===== src/rtl/cam_capture.sv =====
// cam_capture: OV7670 8-bit parallel bus capture front end.
//
// Follows VSYNC/HREF framing, pairs RGB565 bytes (high byte first) into
// 16-bit pixels and emits each accepted pixel with a one-cycle valid strobe
// and its linear frame-buffer address (line*H_PIXELS + column).
//
// Ports:
//   p_clock      camera pixel clock, all logic on its rising edge
//   rst          synchronous active-high reset
//   vsync        frame sync, high = vertical blanking
//   href         line valid, high = cam_data carries a byte
//   cam_data     camera data byte
//   pixel_data   assembled pixel {first byte, second byte}
//   pixel_valid  one-cycle strobe for pixel_data / pixel_addr
//   pixel_addr   linear address of the strobed pixel
//   frame_done   one-cycle strobe when a captured frame ends
//   capturing    high while inside a frame (LINE_HI / LINE_LO)
module cam_capture #(
  parameter int H_PIXELS = 160,
  parameter int V_LINES  = 120,
  parameter int ADDR_W   = 15
) (
  input  logic              p_clock,
  input  logic              rst,
  input  logic              vsync,
  input  logic              href,
  input  logic [7:0]        cam_data,
  output logic [15:0]       pixel_data,
  output logic              pixel_valid,
  output logic [ADDR_W-1:0] pixel_addr,
  output logic              frame_done,
  output logic              capturing
);

  localparam int COL_W  = $clog2(H_PIXELS + 1);
  localparam int LINE_W = $clog2(V_LINES + 1);

  localparam logic [COL_W-1:0]  H_MAX  = COL_W'(H_PIXELS);
  localparam logic [LINE_W-1:0] V_MAX  = LINE_W'(V_LINES);
  localparam logic [ADDR_W-1:0] H_STEP = ADDR_W'(H_PIXELS);

  typedef enum logic [1:0] {
    WAIT_VS    = 2'd0,
    WAIT_START = 2'd1,
    LINE_HI    = 2'd2,
    LINE_LO    = 2'd3
  } state_t;

  state_t              state_q, state_d;
  logic [7:0]          hi_q, hi_d;
  logic [COL_W-1:0]    col_q, col_d;
  logic [LINE_W-1:0]   line_q, line_d;
  // Address of column 0 of the current line; adding the column gives the
  // pixel address without a multiplier.
  logic [ADDR_W-1:0]   line_base_q, line_base_d;
  logic                href_prev_q, href_prev_d;
  logic [15:0]         pixel_data_q, pixel_data_d;
  logic                pixel_valid_q, pixel_valid_d;
  logic [ADDR_W-1:0]   pixel_addr_q, pixel_addr_d;
  logic                frame_done_q, frame_done_d;
  logic                capturing_q, capturing_d;

  logic in_line;
  logic eol;
  logic form;
  logic accept;

  // vsync has priority over href everywhere inside a frame.
  assign in_line = (state_q == LINE_HI) || (state_q == LINE_LO);
  assign eol     = in_line && !vsync && !href && href_prev_q;
  assign form    = (state_q == LINE_LO) && !vsync && href;
  assign accept  = form && (col_q < H_MAX) && (line_q < V_MAX);

  // State register and datapath registers
  always_ff @(posedge p_clock) begin
    if (rst) begin
      state_q       <= WAIT_VS;
      hi_q          <= '0;
      col_q         <= '0;
      line_q        <= '0;
      line_base_q   <= '0;
      href_prev_q   <= 1'b0;
      pixel_data_q  <= '0;
      pixel_valid_q <= 1'b0;
      pixel_addr_q  <= '0;
      frame_done_q  <= 1'b0;
      capturing_q   <= 1'b0;
    end else begin
      state_q       <= state_d;
      hi_q          <= hi_d;
      col_q         <= col_d;
      line_q        <= line_d;
      line_base_q   <= line_base_d;
      href_prev_q   <= href_prev_d;
      pixel_data_q  <= pixel_data_d;
      pixel_valid_q <= pixel_valid_d;
      pixel_addr_q  <= pixel_addr_d;
      frame_done_q  <= frame_done_d;
      capturing_q   <= capturing_d;
    end
  end

  // Next-state logic
  always_comb begin
    state_d = state_q;
    case (state_q)
      WAIT_VS: begin
        // Never start mid-frame: require a blanking interval first.
        if (vsync) state_d = WAIT_START;
      end
      WAIT_START: begin
        if (!vsync) state_d = LINE_HI;
      end
      LINE_HI: begin
        if (vsync)     state_d = WAIT_START;
        else if (href) state_d = LINE_LO;
      end
      LINE_LO: begin
        // href low here is always a line end (we arrived with href high);
        // the orphan high byte is dropped by simply returning to LINE_HI.
        if (vsync)                    state_d = WAIT_START;
        else if (href || href_prev_q) state_d = LINE_HI;
      end
      default: state_d = WAIT_VS;
    endcase
  end

  // Output / datapath next-state logic
  always_comb begin
    hi_d          = hi_q;
    col_d         = col_q;
    line_d        = line_q;
    line_base_d   = line_base_q;
    pixel_data_d  = pixel_data_q;
    pixel_valid_d = 1'b0;
    pixel_addr_d  = pixel_addr_q;
    frame_done_d  = 1'b0;
    href_prev_d   = in_line && !vsync && href;
    capturing_d   = (state_d == LINE_HI) || (state_d == LINE_LO);

    if ((state_q == WAIT_START) && !vsync) begin
      col_d        = '0;
      line_d       = '0;
      line_base_d  = '0;
      pixel_addr_d = '0;
    end

    if ((state_q == LINE_HI) && !vsync && href) begin
      hi_d = cam_data;
    end

    if (form) begin
      if (accept) begin
        pixel_data_d  = {hi_q, cam_data};
        pixel_valid_d = 1'b1;
        pixel_addr_d  = line_base_q + ADDR_W'(col_q);
      end
      // Saturating column count keeps overlong lines from wrapping back
      // into the accepted range.
      if (col_q != H_MAX) col_d = col_q + COL_W'(1);
    end

    if (eol) begin
      col_d = '0;
      if (line_q != V_MAX) begin
        line_d      = line_q + LINE_W'(1);
        line_base_d = line_base_q + H_STEP;
      end
    end

    if (in_line && vsync) begin
      frame_done_d = 1'b1;
      hi_d         = '0;
    end
  end

  assign pixel_data  = pixel_data_q;
  assign pixel_valid = pixel_valid_q;
  assign pixel_addr  = pixel_addr_q;
  assign frame_done  = frame_done_q;
  assign capturing   = capturing_q;

endmodule


===== config.mk =====
export PLATFORM = asap7
export DESIGN_NAME = cam_capture
export DESIGN_NICKNAME = d
export VERILOG_FILES = /design/src/rtl/cam_capture.sv
export SDC_FILE = /design/constraint.sdc
export NUM_CORES = 1
export LEC_CHECK = 0
export BUFFER_PORTS_ARGS = -buffer_cell BUFx2_ASAP7_75t_R
export CORE_MARGIN = 1
export CORE_UTILIZATION = 40
export CORNER = TC
export CTS_CLUSTER_SIZE = 14
export DETAILED_ROUTE_END_ITERATION = 6
export HOLD_SLACK_MARGIN = 8.0
export MAX_ROUTING_LAYER = M5
export PLACE_DENSITY_LB_ADDON = 0.25
export SETUP_SLACK_MARGIN = 20.0
export SYNTH_ARGS = -nofsm -noshare
export SYNTH_HDL_FRONTEND = slang
export SYNTH_SLANG_ARGS = --single-unit

===== constraint.sdc =====
# times in ps, capacitances in fF
create_clock -name p_clock -period 560 [get_ports p_clock]
set_input_delay 112 -clock p_clock [delete_from_list [all_inputs] [get_ports p_clock]]
set_output_delay 112 -clock p_clock [all_outputs]
set_load 1 [all_outputs]

**Yosys cells after proc, flatten, opt, wreduce, memory -nomap -nowiden**

Index checks and enable logic that the tools add are counted.

- Bits of input ports: 12
- Register bits: 75
- Output and inout port bits: 34

- Eq/ne operators: 7
- Muxes and demuxes: 21
- $add $sub $neg: 4
- Bitwise gates (word level): 1
- Reductions and logical operators: 22
- Magnitude comparators: 2

Operator list:

| cell | number |
|---|---|
| $mux W15 | 6 |
| $mux W8 | 3 |
| $mux W7 | 3 |
| $add A15 B8 Y15 | 1 |
| $add A15 B8 Y15 const B | 1 |
| $logic_and A1 B1 Y1 | 12 |
| $mux W2 | 6 |
| $add A8 B1 Y8 const B | 1 |
| $eq A2 B2 Y1 const B | 4 |
| $lt A8 B8 Y1 const B | 1 |
| $ne A8 B8 Y1 const B | 1 |
| $pmux W2 S4 | 1 |
| $add A7 B1 Y7 const B | 1 |
| $lt A7 B7 Y1 const B | 1 |
| $ne A7 B7 Y1 const B | 1 |
| $reduce_or A2 Y1 | 3 |
| $logic_or A1 B1 Y1 | 3 |
| $eq A2 B1 Y1 const B | 1 |
| $logic_not A1 Y1 | 2 |
| $logic_not A2 Y1 | 1 |
| $mux W1 | 2 |
| $reduce_and A2 Y1 | 1 |
| $not A1 Y1 | 1 |

**Longest topological paths before layout**

Gate-level depths: netlist of run 1.

- Word-level depth: 7
- Gate-level depth with buffers: 10
- Gate-level depth less buffers: 8

**Worst setup path after synthesis of run 1**

OpenSTA, ideal clock, no wires.

- Path type: input to register
- From: input port rst
- To: register pixel_addr_q[10] (netlist: pixel_addr[10])
- Stages: 6
- Library setup time: 6.3 ps
- Data arrival time: 311.3 ps
- Path buffers: 2
- Data required time: 553.7 ps
- Path slack: 242.4 ps
- Path through: BUFx2 INVx1 NAND2x1 NOR2x1 BUFx2 AO32x1

RTL lines:

| what | RTL line | source |
|---|---|---|
| start: declaration | 24 | `input logic rst,` |
| end signal: assignment | 97 | `pixel_addr_q <= pixel_addr_d;` |
| end: declaration | 59 | `logic [ADDR_W-1:0] pixel_addr_q, pixel_addr_d;` |

**Worst setup path after layout of run 1**

- From: register state_q[1]
- To: register pixel_addr_q[0] (netlist: pixel_addr[0])

- Word-level cells in the longest chain between the ends: 7
- Elaborated cells between the ends (all ways): 10
- Classes of those cells: 2 x eq/ne; 3 x mux; 5 x reduce/logical

Ends and longest elaborated chain:

| what | RTL line | source |
|---|---|---|
| start: declaration | 49 | `state_t state_q, state_d;` |
| start signal: assignment | 89 | `state_q <= state_d;` |
| $eq A2 B2 Y1 | 71 | `assign form = (state_q == LINE_LO) && !vsync && href;` |
| $logic_and A1 B1 Y1 (2 in series) | 71 |  |
| $logic_and A1 B1 Y1 (2 in series) | 72 | `assign accept = form && (col_q < H_MAX) && (line_q < V_MAX);` |
| $mux W15 | 153 | `if (accept) begin` |
| $mux W15 (*) | 152 | `if (form) begin` |

Every way passes the cells marked *; elsewhere a longest branch is shown, timed or not.
A chain may end at the register's enable or synchronous reset.

==> run summary, run 1 <==
status -> completed
Max Used Layer -> M5
Critical R2R Launch -> state_q[1]
total wire length -> 949 um
Seq/Total Area, Yosys -> 39.7%
Synth cell types -> 35
Register-to-Register Path Depth -> 5
Synthesis Warnings -> 1
worst path cell trace -> INVx2 > OR3x1 > NAND2x1 > NOR2x1 > AO32x1
Worst-Margin Slew -> 150 ps
Via Count -> 3,594
root buffer cell -> BUFx4
Layout Skew -> 3.83 ps
CTS Buf Count -> 9
M2 Wirelength -> 412 um
Setup Buffers After CTS -> 0
Clock transition at path regs -> 26 ps
initial drt markers -> 77
Tmin final -> 355 ps
Post-Synthesis Cells -> 424
Routability Congestion -> 0.555
final setup fails -> 0
register-to-register setup slack -> 205 ps
Post-route DRC -> 0
Mapped Nets -> 437
hold_sp -> pixel_addr[9]
compound-cell area share of the yosys netlist -> 22.6%
CTS tree -> built
Worst-Skew Late Latency -> 64 ps
DR vias/cell -> 6.57
largest family of logic cells by synthesized area -> compound AO/OA/AOI/OAI gates
Max Cap Violations -> 0
slew margin rel. -> 53.0%
post-route ant nets -> 0
Congestion Overflow GR -> 0
Inserted Diodes -> 0
Hold Crit Class -> flip-flop to flip-flop
Arr. time, crit path -> 415 ps
leak pwr -> 59.9 nW
post-synthesis cell area -> 54.4 um^2
Synth-to-Final Area Change -> 11.6%
Max Slew Vio Count -> 0
Fin. Hold Viols -> 0
CP max stage cell -> NAND2x1
synthesized area per cell -> 0.128 um^2
unrepaired setup endpoints after global routing -> false
Crit Path Category -> flip-flop to flip-flop
Top Ports -> 46
DR WL/cell -> 1.73 um
largest net degree at the start of global routing -> 40
Die Wd -> 13.7 um
period utilisation layout -> 63.3%
CTS Buffer Depth -> 2
fraction of the mapped netlist area in simple logic gates -> 22.4%
M4 routed WL -> 71 um
post_cts resized -> 0
r2r endpoint -> pixel_addr[0]
crit path max fanout -> 13
fmax -> 2820 MHz
area of the core -> 132 um^2
register bit count reported by yosys -> 74
GRT Total Usage -> 8.66%
setup tns final -> 0 ps
# port buffers -> 45
routed wl M3 -> 445 um
hpwl dp -> 704 um
Worst EP required -> 620 ps
Initial Util -> 41.3%
Final #Nets -> 471
Peak VDD IR -> 0.00224 V
Setup crit start kind -> flip-flop
vias in the first global route -> 3,426
slowest stage delay, CP -> 74 ps
WHS Endpoint -> pixel_addr[9]
CP Capture Type -> flip-flop
XOR/XNOR Fraction of Synth Area -> 5.31%
Rows -> 42
H-tree levels -> 3
clk sinks -> 74
first-pass GRT wire length -> 1580 um
PwrDens -> 4940 nW/um^2
CTS hold repair buffers -> 0
adder-cell area share of the yosys netlist -> 1.61%
Hold Crit Depth -> 1
Die ar. -> 187 um^2
share of layout cells above drive strength 1 -> 37.8%
Pre-antenna DRT Iters -> 4
Vert. Die Dim -> 13.7 um
final core occ -> 46.1%
[registers in the layout, summed over array words and instances, names as in the netlist]
register and cells:
frame_done 1, pixel_data 16, line_q 7, pixel_addr 15, href_prev_q 1, col_q 8, pixel_valid 1, line_base_q 15
state_q 2, hi_q 8
[per-stage QoR]
stage / cells / instance area (um^2) / worst slack, ps / power, mW / hold WS (ps)
CTS: 547 / 60.7 / 204 / 0.302 / 52.5
detailed placement: 531 / 58.4 / 160 / 0.174 / 52.9
global placement: 531 / 58.4 / 164 / 0.174 / 52.6
finish: 547 / 60.7 / 205 / 0.300 / 52.2
global route: 547 / 60.7 / 186 / 0.308 / 52.8
floorplan: 424 / 54.4 / 242 / 0.171 / 50.5
[worst max path at each step]
stage	cells after the start	end	from
finish	5	pixel_addr[0]	state_q[1]
global route	5	pixel_addr[5]	state_q[1]
CTS	5	pixel_addr[3]	state_q[1]
detailed placement	5	pixel_addr[10]	vsync
global placement	5	pixel_addr[0]	vsync
floorplan	6	pixel_addr[10]	rst
[final cells by class]
| type | instances | area (um^2) |
|---|---|---|
| clock buffers | 13 | 2.03 |
| clock inverters | 3 | 0.277 |
| fillers | 675 | 71.0 |
| inverters | 60 | 2.64 |
| multi-input cells | 266 | 28.3 |
| flip-flops and latches | 74 | 21.6 |
| well taps | 84 | 2.45 |
| repair buffers | 47 | 3.46 |
[cells in the final DEF, fill, tap and decap left out]
cell,n
MAJx3,1
AOI21x1,6
INVx1,59
OR5x1,1
OA21x2,16
INVx5,2
AND2x2,16
AO21x1,11
NOR3x1,2
OA222x2,2
AO32x1,16
FAx1,1
BUFx3,2
NAND3x1,1
INVx3,1
BUFx4f,2
AND4x1,3
AND4x2,1
OR3x1,22
OR2x2,17
MAJx2,4
NAND2x1,34
DFFHQNx1,74
OA211x2,34
AOI22x1,1
XNOR2x2,9
BUFx4,9
OAI22x1,2
INVx2,1
AND3x1,12
XOR2x2,9
BUFx2,45
BUFx24,2
OR4x1,5
OAI21x1,15
OA22x2,2
NOR2x1,21
AOI211x1,2
[power breakdown]
group,switching [mW],internal [mW]
combinational,0.00671,0.00371
clock,0.0588,0.0737
sequential,0.000610,0.156
[cell usage after synthesis (all sizes together)]
master  instances  area share [%]
OA211          34             7.3
NOR3            2            0.59
NAND3           1            0.29
AO21           11             1.8
OA22            2            0.54
XOR2            9             2.7
BUF            24             3.5
OR2            17             2.7
OR3            22             3.5
XNOR2           9             2.7
AND3           12             1.9
AND2           16             2.6
AO32           16             3.4
MAJ             5             1.2
OAI22           2            0.54
AND4            4            0.78
INV            60             4.9
OR4             5            0.94
DFFHQN         74              40
AOI21           6             1.3
OR5             1            0.21
NAND2          34             5.5
NOR2           21             3.4
OA222           2            0.64
OAI21          15             3.2
OA21           16             3.0
AOI22           1            0.27
FA              1            0.38
AOI211          2            0.64
[routing by layer]
metal | vias up | GRT usage, %
M1 | 1506 | -
M2 | 1932 | 15.3
M3 | 131 | 12.8
M4 | 25 | 3.03
M5 | 0 | 1.50
M6 | 0 | -
M7 | - | -
[cell families (layout without fill, tap and decap cells)]
kind of cell / Yosys count / in the layout
xor gates and xnor gates: 18 / 18
DFF: 74 / 74
adders and majority gates: 6 / 6
buffers and inverters: 84 / 123
AOI/OAI and AO/OA: 107 / 107
and+or+nand+nor: 135 / 135
[worst max-delay path: cells and delay by family, from the launching register on]
| family | cells | cell delay (ps) |
|---|---|---|
| AND/OR/NAND/NOR | 3 | 206 |
| flip-flops | 1 | 72 |
| AO/OA/AOI/OAI | 1 | 49 |
| buffers and inverters | 1 | 20 |
(Power assumes the default switching activity.)
==> run 2, diff against run 1 <==
==> constraint.sdc (replaced) <==
# times in ps, capacitances in fF
create_clock -name p_clock -period 300 [get_ports p_clock]
set_input_delay 60 -clock p_clock [delete_from_list [all_inputs] [get_ports p_clock]]
set_output_delay 60 -clock p_clock [all_outputs]
set_load 1 [all_outputs]
==> run 2 against run 1 <==
Core utilization grew 3.3 points; critical path depth up 1; register-to-register slack worse by 200 ps; first-iteration DRC count is 27% higher; critical path type unchanged; cell count is 8.0% higher.
==> run summary, run 2 (synthesis gave the netlist of run 1 again) <==
status -> completed (unchanged)
Vert. Die Dim -> 13.7 um (unchanged)
Die Wd -> 13.7 um (unchanged)
Pre-antenna DRT Iters -> 3 (was 4)
Buf+Inv Stages, Crit Path -> 0 (was 1)
register area -> 21.6 um^2 (about the same)
area post-placement -> 61.1 um^2 (was 58.4 um^2)
Post-route DRC -> 0 (unchanged)
Top Ports -> 46 (unchanged)
Sequential Power Share -> 51.0% (was 52.3%)
hold slack -> 16.3 ps (was 52.2 ps)
Initial Util -> 41.3% (unchanged)
DR WL/cell -> 1.73 um (about the same)
Routability Congestion -> 0.575 (was 0.555)
Comb pwr share -> 3.8% (was 3.5%)
Fin. Hold Viols -> 0 (unchanged)
hpwl dp -> 752 um (was 704 um)
most frequent cells in the layout -> DFFHQNx1 (73), INVx1 (58), BUFx2 (47), BUFx3 (43) (was DFFHQNx1 (74), INVx1 (59), BUFx2 (45), NAND2x1 (34), OA211x2 (34))
CTS Buf Count -> 9 (unchanged)
Synth-to-Final Area Change -> 19.5% (was 11.6%)
fill count -> 670 (was 675)
# port buffers -> 45 (unchanged)
slew margin rel. -> 78.1% (was 53.0%)
Sw Pwr -> 119 uW (was 66.1 uW)
Peak VDD IR -> 0.00327 V (was 0.00224 V)
Max Slew Vio Count -> 0 (unchanged)
most common cell after layout, fill and taps aside -> DFFHQNx1 (unchanged)
Max Cap Violations -> 0 (unchanged)
final setup fails -> 0 (unchanged)
CP max stage cell -> DFFHQNx1 (was NAND2x1)
setup tns final -> 0 ps (unchanged)
post-route ant nets -> 0 (unchanged)
period utilisation layout -> 96.6% (was 63.3%)
Clock Power Share -> 45.3% (was 44.2%)
slowest stage delay, CP -> 67 ps (was 74 ps)
worst path cell trace -> OA211x2 > OR3x1 > OR4x1 > OA211x2 > OR3x1 > AO32x1 (was INVx2 > OR3x1 > NAND2x1 > NOR2x1 > AO32x1)
Worst EP required -> 359 ps (was 620 ps)
Inserted Diodes -> 0 (unchanged)
CTS Buffer Depth -> 2 (unchanged)
M2 Wirelength -> 436 um (was 412 um)
routed wl M3 -> 484 um (was 445 um)
max FFs per register -> 16 (unchanged)
Layout Skew -> 3.45 ps (was 3.83 ps)
initial drt markers -> 98 (was 77)
unrepaired setup endpoints after global routing -> true (was false)
first-pass GRT wire length -> 1640 um (was 1580 um)
Worst-Skew Late Latency -> 63 ps (was 64 ps)
Via Count -> 3,829 (was 3,594)
post-layout instance area -> 65.0 um^2 (was 60.7 um^2)
P_int -> 456 uW (was 234 uW)
area of the core -> 132 um^2 (unchanged)
crit path max fanout -> 4 (was 13)
H-tree levels -> 3 (unchanged)
PwrDens -> 8840 nW/um^2 (was 4940 nW/um^2)
Setup crit start kind -> flip-flop (unchanged)
Tmin final -> 290 ps (was 355 ps)
Clock transition at path regs -> 23 ps (was 26 ps)
CTS tree -> built (unchanged)
Multi-input gate area -> 28.4 um^2 (was 28.3 um^2)
clk sinks -> 74 (unchanged)
leak pwr -> 69.8 nW (was 59.9 nW)
DR vias/cell -> 6.48 (was 6.57)
Final #Nets -> 515 (was 471)
Final WS setup -> 10.3 ps (was 205 ps)
vias in the first global route -> 3,511 (was 3,426)
largest net degree at the start of global routing -> 34 (was 40)
dpl ws -> 0.609 ps (was 160 ps)
root buffer cell -> BUFx4 (unchanged)
GRT Total Usage -> 9.08% (was 8.66%)
Largest delay share family, worst path -> compound AO/OA/AOI/OAI gates (was simple AND/OR/NAND/NOR gates)
Die ar. -> 187 um^2 (unchanged)
Crit Path Category -> flip-flop to flip-flop (unchanged)
Rows -> 42 (unchanged)
Power Total -> 575 uW (was 300 uW)
Hold Crit Class -> input pin to flip-flop (was flip-flop to flip-flop)
share of layout cells above drive strength 1 -> 44.0% (was 37.8%)
Congestion Overflow GR -> 0 (unchanged)
fmax -> 3450 MHz (was 2820 MHz)
total wire length -> 1020 um (was 949 um)
M4 routed WL -> 72 um (was 71 um)
CP Capture Type -> flip-flop (unchanged)
sw frac -> 20.7% (was 22.0%)
Arr. time, crit path -> 349 ps (was 415 ps)
Worst-Margin Slew -> 70.1 ps (was 150 ps)
==> run 2: through the flow <==
stage / cells / util, %
finish: 591 / 49.4
detailed placement: 560 / 46.4
floorplan: 424 / -
CTS: 579 / 48.5
global placement: 560 / 46.4
global route: 591 / 49.4
==> run 2: power by group through the flow <==
stage	combinational [mW]	sequential [mW]	clock, mW
after global routing	0.0230	0.293	0.274
final	0.0216	0.293	0.260
after floorplan	0.0143	0.305	0
after detailed placement	0.0214	0.305	0
after CTS	0.0216	0.293	0.265
after global placement	0.0216	0.305	0
==> run 2: final timing paths <==
kind                  from        endpoint  slack (ps)  cells past startpoint
max reg2reg       col_q[1]  pixel_addr[11]          10                      6
min                   href     href_prev_q          16                      2
max               col_q[1]  pixel_addr[11]          10                      6
min reg2reg  pixel_addr[9]   pixel_addr[9]          52                      1
==> run 2: area by class of cell <==
| type | count | share of cell area, % |
|---|---|---|
| Multi-Input combinational cell | 266 | 43.7 |
| Sequential cell | 74 | 33.2 |
| Timing Repair Buffer | 91 | 11.5 |
| Inverter | 60 | 4.08 |
| Tap cell | 84 | 3.77 |
| Clock buffer | 15 | 3.61 |
| Clock inverter | 1 | 0.112 |
==> run 2: timing repair <==
item | in CTS | in global routing
pin swaps | 11 | 4
setup buffers | 3 | 12
hold buffers | 0 | 0
gates resized for setup | 0 | 2
endpoints found under the setup margin | 7 | 32
==> run 2: metal layers <==
layer	GRT usage, %	up-vias	part of all wire, %
M1	-	1594	-
M2	15.8	2045	43
M3	13.7	161	47
M4	2.05	29	7.1
M5	2.52	0	2.6
M6	-	0	0
M7	-	-	0
==> run 3, diff against run 2 <==
==> constraint.sdc (replaced) <==
# times in ps, capacitances in fF
create_clock -name p_clock -period 310 [get_ports p_clock]
set_input_delay 62 -clock p_clock [delete_from_list [all_inputs] [get_ports p_clock]]
set_output_delay 62 -clock p_clock [all_outputs]
set_load 1 [all_outputs]
==> run 3 against run 2 <==
Via count shrank 0.52%; global-route usage shrank 0.15 points; first-iteration DRC count shrank 23%; maximum frequency shrank 0.92%; critical path type unchanged.
==> run summary, run 3 (synthesis gave the netlist of run 1 again) <==
slowest stage delay, CP -> 67 ps (about the same)
initial drt markers -> 75 (was 98)
Layout Skew -> 3.77 ps (was 3.45 ps)
Multi-input gate area -> 28.4 um^2 (unchanged)
worst path cell trace -> OA211x2 > OR3x1 > BUFx3 > MAJx3 > MAJx2 > XNOR2x2 > AO32x1 (was OA211x2 > OR3x1 > OR4x1 > OA211x2 > OR3x1 > AO32x1)
fmax -> 3420 MHz (was 3450 MHz)
Max Cap Violations -> 0 (unchanged)
setup tns final -> 0 ps (unchanged)
register area -> 21.6 um^2 (unchanged)
Synth-to-Final Area Change -> 15.7% (was 19.5%)
GRT Total Usage -> 8.92% (was 9.08%)
Post-route DRC -> 0 (unchanged)
Top Ports -> 46 (unchanged)
M4 routed WL -> 70 um (was 72 um)
first-pass GRT wire length -> 1610 um (was 1640 um)
CTS Buffer Depth -> 2 (unchanged)
Clock transition at path regs -> 22 ps (was 23 ps)
unrepaired setup endpoints after global routing -> true (unchanged)
Final #Nets -> 501 (was 515)
fill count -> 688 (was 670)
post-layout instance area -> 62.9 um^2 (was 65.0 um^2)
DR WL/cell -> 1.71 um (was 1.73 um)
PwrDens -> 7680 nW/um^2 (was 8840 nW/um^2)
slew margin rel. -> 67.3% (was 78.1%)
Largest delay share family, worst path -> compound AO/OA/AOI/OAI gates (unchanged)
Worst-Skew Late Latency -> 63 ps (about the same)
status -> completed (unchanged)
Pre-antenna DRT Iters -> 4 (was 3)
Inserted Diodes -> 0 (unchanged)
CP Capture Type -> flip-flop (unchanged)
Congestion Overflow GR -> 0 (unchanged)
Vert. Die Dim -> 13.7 um (unchanged)
Hold Crit Class -> input pin to flip-flop (unchanged)
max FFs per register -> 16 (unchanged)
Peak VDD IR -> 0.00239 V (was 0.00327 V)
DR vias/cell -> 6.61 (was 6.48)
clk sinks -> 74 (unchanged)
M2 Wirelength -> 434 um (was 436 um)
Via Count -> 3,809 (was 3,829)
period utilisation layout -> 94.3% (was 96.6%)
Initial Util -> 41.3% (unchanged)
Worst EP required -> 361 ps (was 359 ps)
hold_sp -> href (unchanged)
Buf+Inv Stages, Crit Path -> 1 (was 0)
share of layout cells above drive strength 1 -> 42.3% (was 44.0%)
final setup fails -> 0 (unchanged)
most frequent cells in the layout -> DFFHQNx1 (73), INVx1 (58), BUFx2 (48), NAND2x1 (34), OA211x2 (34) (was DFFHQNx1 (73), INVx1 (58), BUFx2 (47), BUFx3 (43))
hpwl dp -> 743 um (was 752 um)
area post-placement -> 60.6 um^2 (was 61.1 um^2)
Die Wd -> 13.7 um (unchanged)
H-tree levels -> 3 (unchanged)
CTS hold repair buffers -> 0 (unchanged)
Arr. time, crit path -> 344 ps (was 349 ps)
total wire length -> 984 um (was 1020 um)
Fin. Hold Viols -> 0 (unchanged)
Power Total -> 483 uW (was 575 uW)
CP max stage cell -> DFFHQNx1 (unchanged)
CTS Buf Count -> 9 (unchanged)
crit path max fanout -> 4 (unchanged)
# port buffers -> 45 (unchanged)
largest net degree at the start of global routing -> 34 (unchanged)
leak pwr -> 65.4 nW (was 69.8 nW)
area of the core -> 132 um^2 (unchanged)
CTS tree -> built (unchanged)
Setup crit start kind -> flip-flop (unchanged)
Critical R2R Launch -> col_q[1] (unchanged)
post-route ant nets -> 0 (unchanged)
Routability Congestion -> 0.563 (was 0.575)
root buffer cell -> BUFx4 (unchanged)
Max Slew Vio Count -> 0 (unchanged)
CP Launch Point -> col_q[1] (unchanged)
most common cell after layout, fill and taps aside -> DFFHQNx1 (unchanged)
Crit Path Category -> flip-flop to flip-flop (unchanged)
final core occ -> 47.8% (was 49.4%)
Worst-Margin Slew -> 105 ps (was 70.1 ps)
Die ar. -> 187 um^2 (unchanged)
Tmin final -> 292 ps (was 290 ps)
Rows -> 42 (unchanged)
vias in the first global route -> 3,477 (was 3,511)
routed wl M3 -> 457 um (was 484 um)
[run 3: cell count changes in the layout (fill, tap and decap cells not counted), sizes merged]
| cell | previous run | this run |
|---|---|---|
| BUF | 106 | 91 |
[run 3: area by class of cell]
cell class / instances / share of cell area [%]
Multi-Input combinational cell: 266 / 45.1
Sequential cell: 74 / 34.3
Timing Repair Buffer: 77 / 9.94
Inverter: 60 / 4.22
Tap cell: 84 / 3.89
Clock buffer: 14 / 2.32
Clock inverter: 1 / 0.162
[run 3: metal layers]
metal | track usage (%) | part of all wire (%) | vias up
M1 | - | - | 1565
M6 | - | 0 | 0
M2 | 16.4 | 44 | 2079
M3 | 12.6 | 46 | 135
M7 | - | 0 | -
M5 | 2.36 | 2.2 | 0
M4 | 2.26 | 7.1 | 30
[run 3: path summary, 6_finish.rpt]
check	endpoint	slack, ps	cells past startpoint
max reg2reg	pixel_addr[5]	18	7
min	href_prev_q	19	2
min reg2reg	pixel_addr[9]	53	1
max	pixel_addr[5]	18	7
[run 3: report_power, final]
group | leakage [nW] | switching [mW] | internal, mW
combinational | 47.3 | 0.0127 | 0.00766
clock | 1.85 | 0.0959 | 0.0829
sequential | 16.2 | 0.00108 | 0.282
total | 65.4 | 0.110 | 0.373
[run 3: stage by stage]
step                hold WS (ps)  setup WS [ps]  instances
finish                      19.1           17.6        576
CTS                         16.4           17.8        572
global placement            52.6           12.7        554
global route                14.6           9.52        576
detailed placement          52.7           5.65        554
floorplan                   50.5           13.5        424
[run 3: what timing repair did]
action	CTS	global route
resized for setup	0	4
endpoints found under the hold margin	0	0
pin swaps	5	10
setup buffers	3	4
setup endpoints to repair	6	9
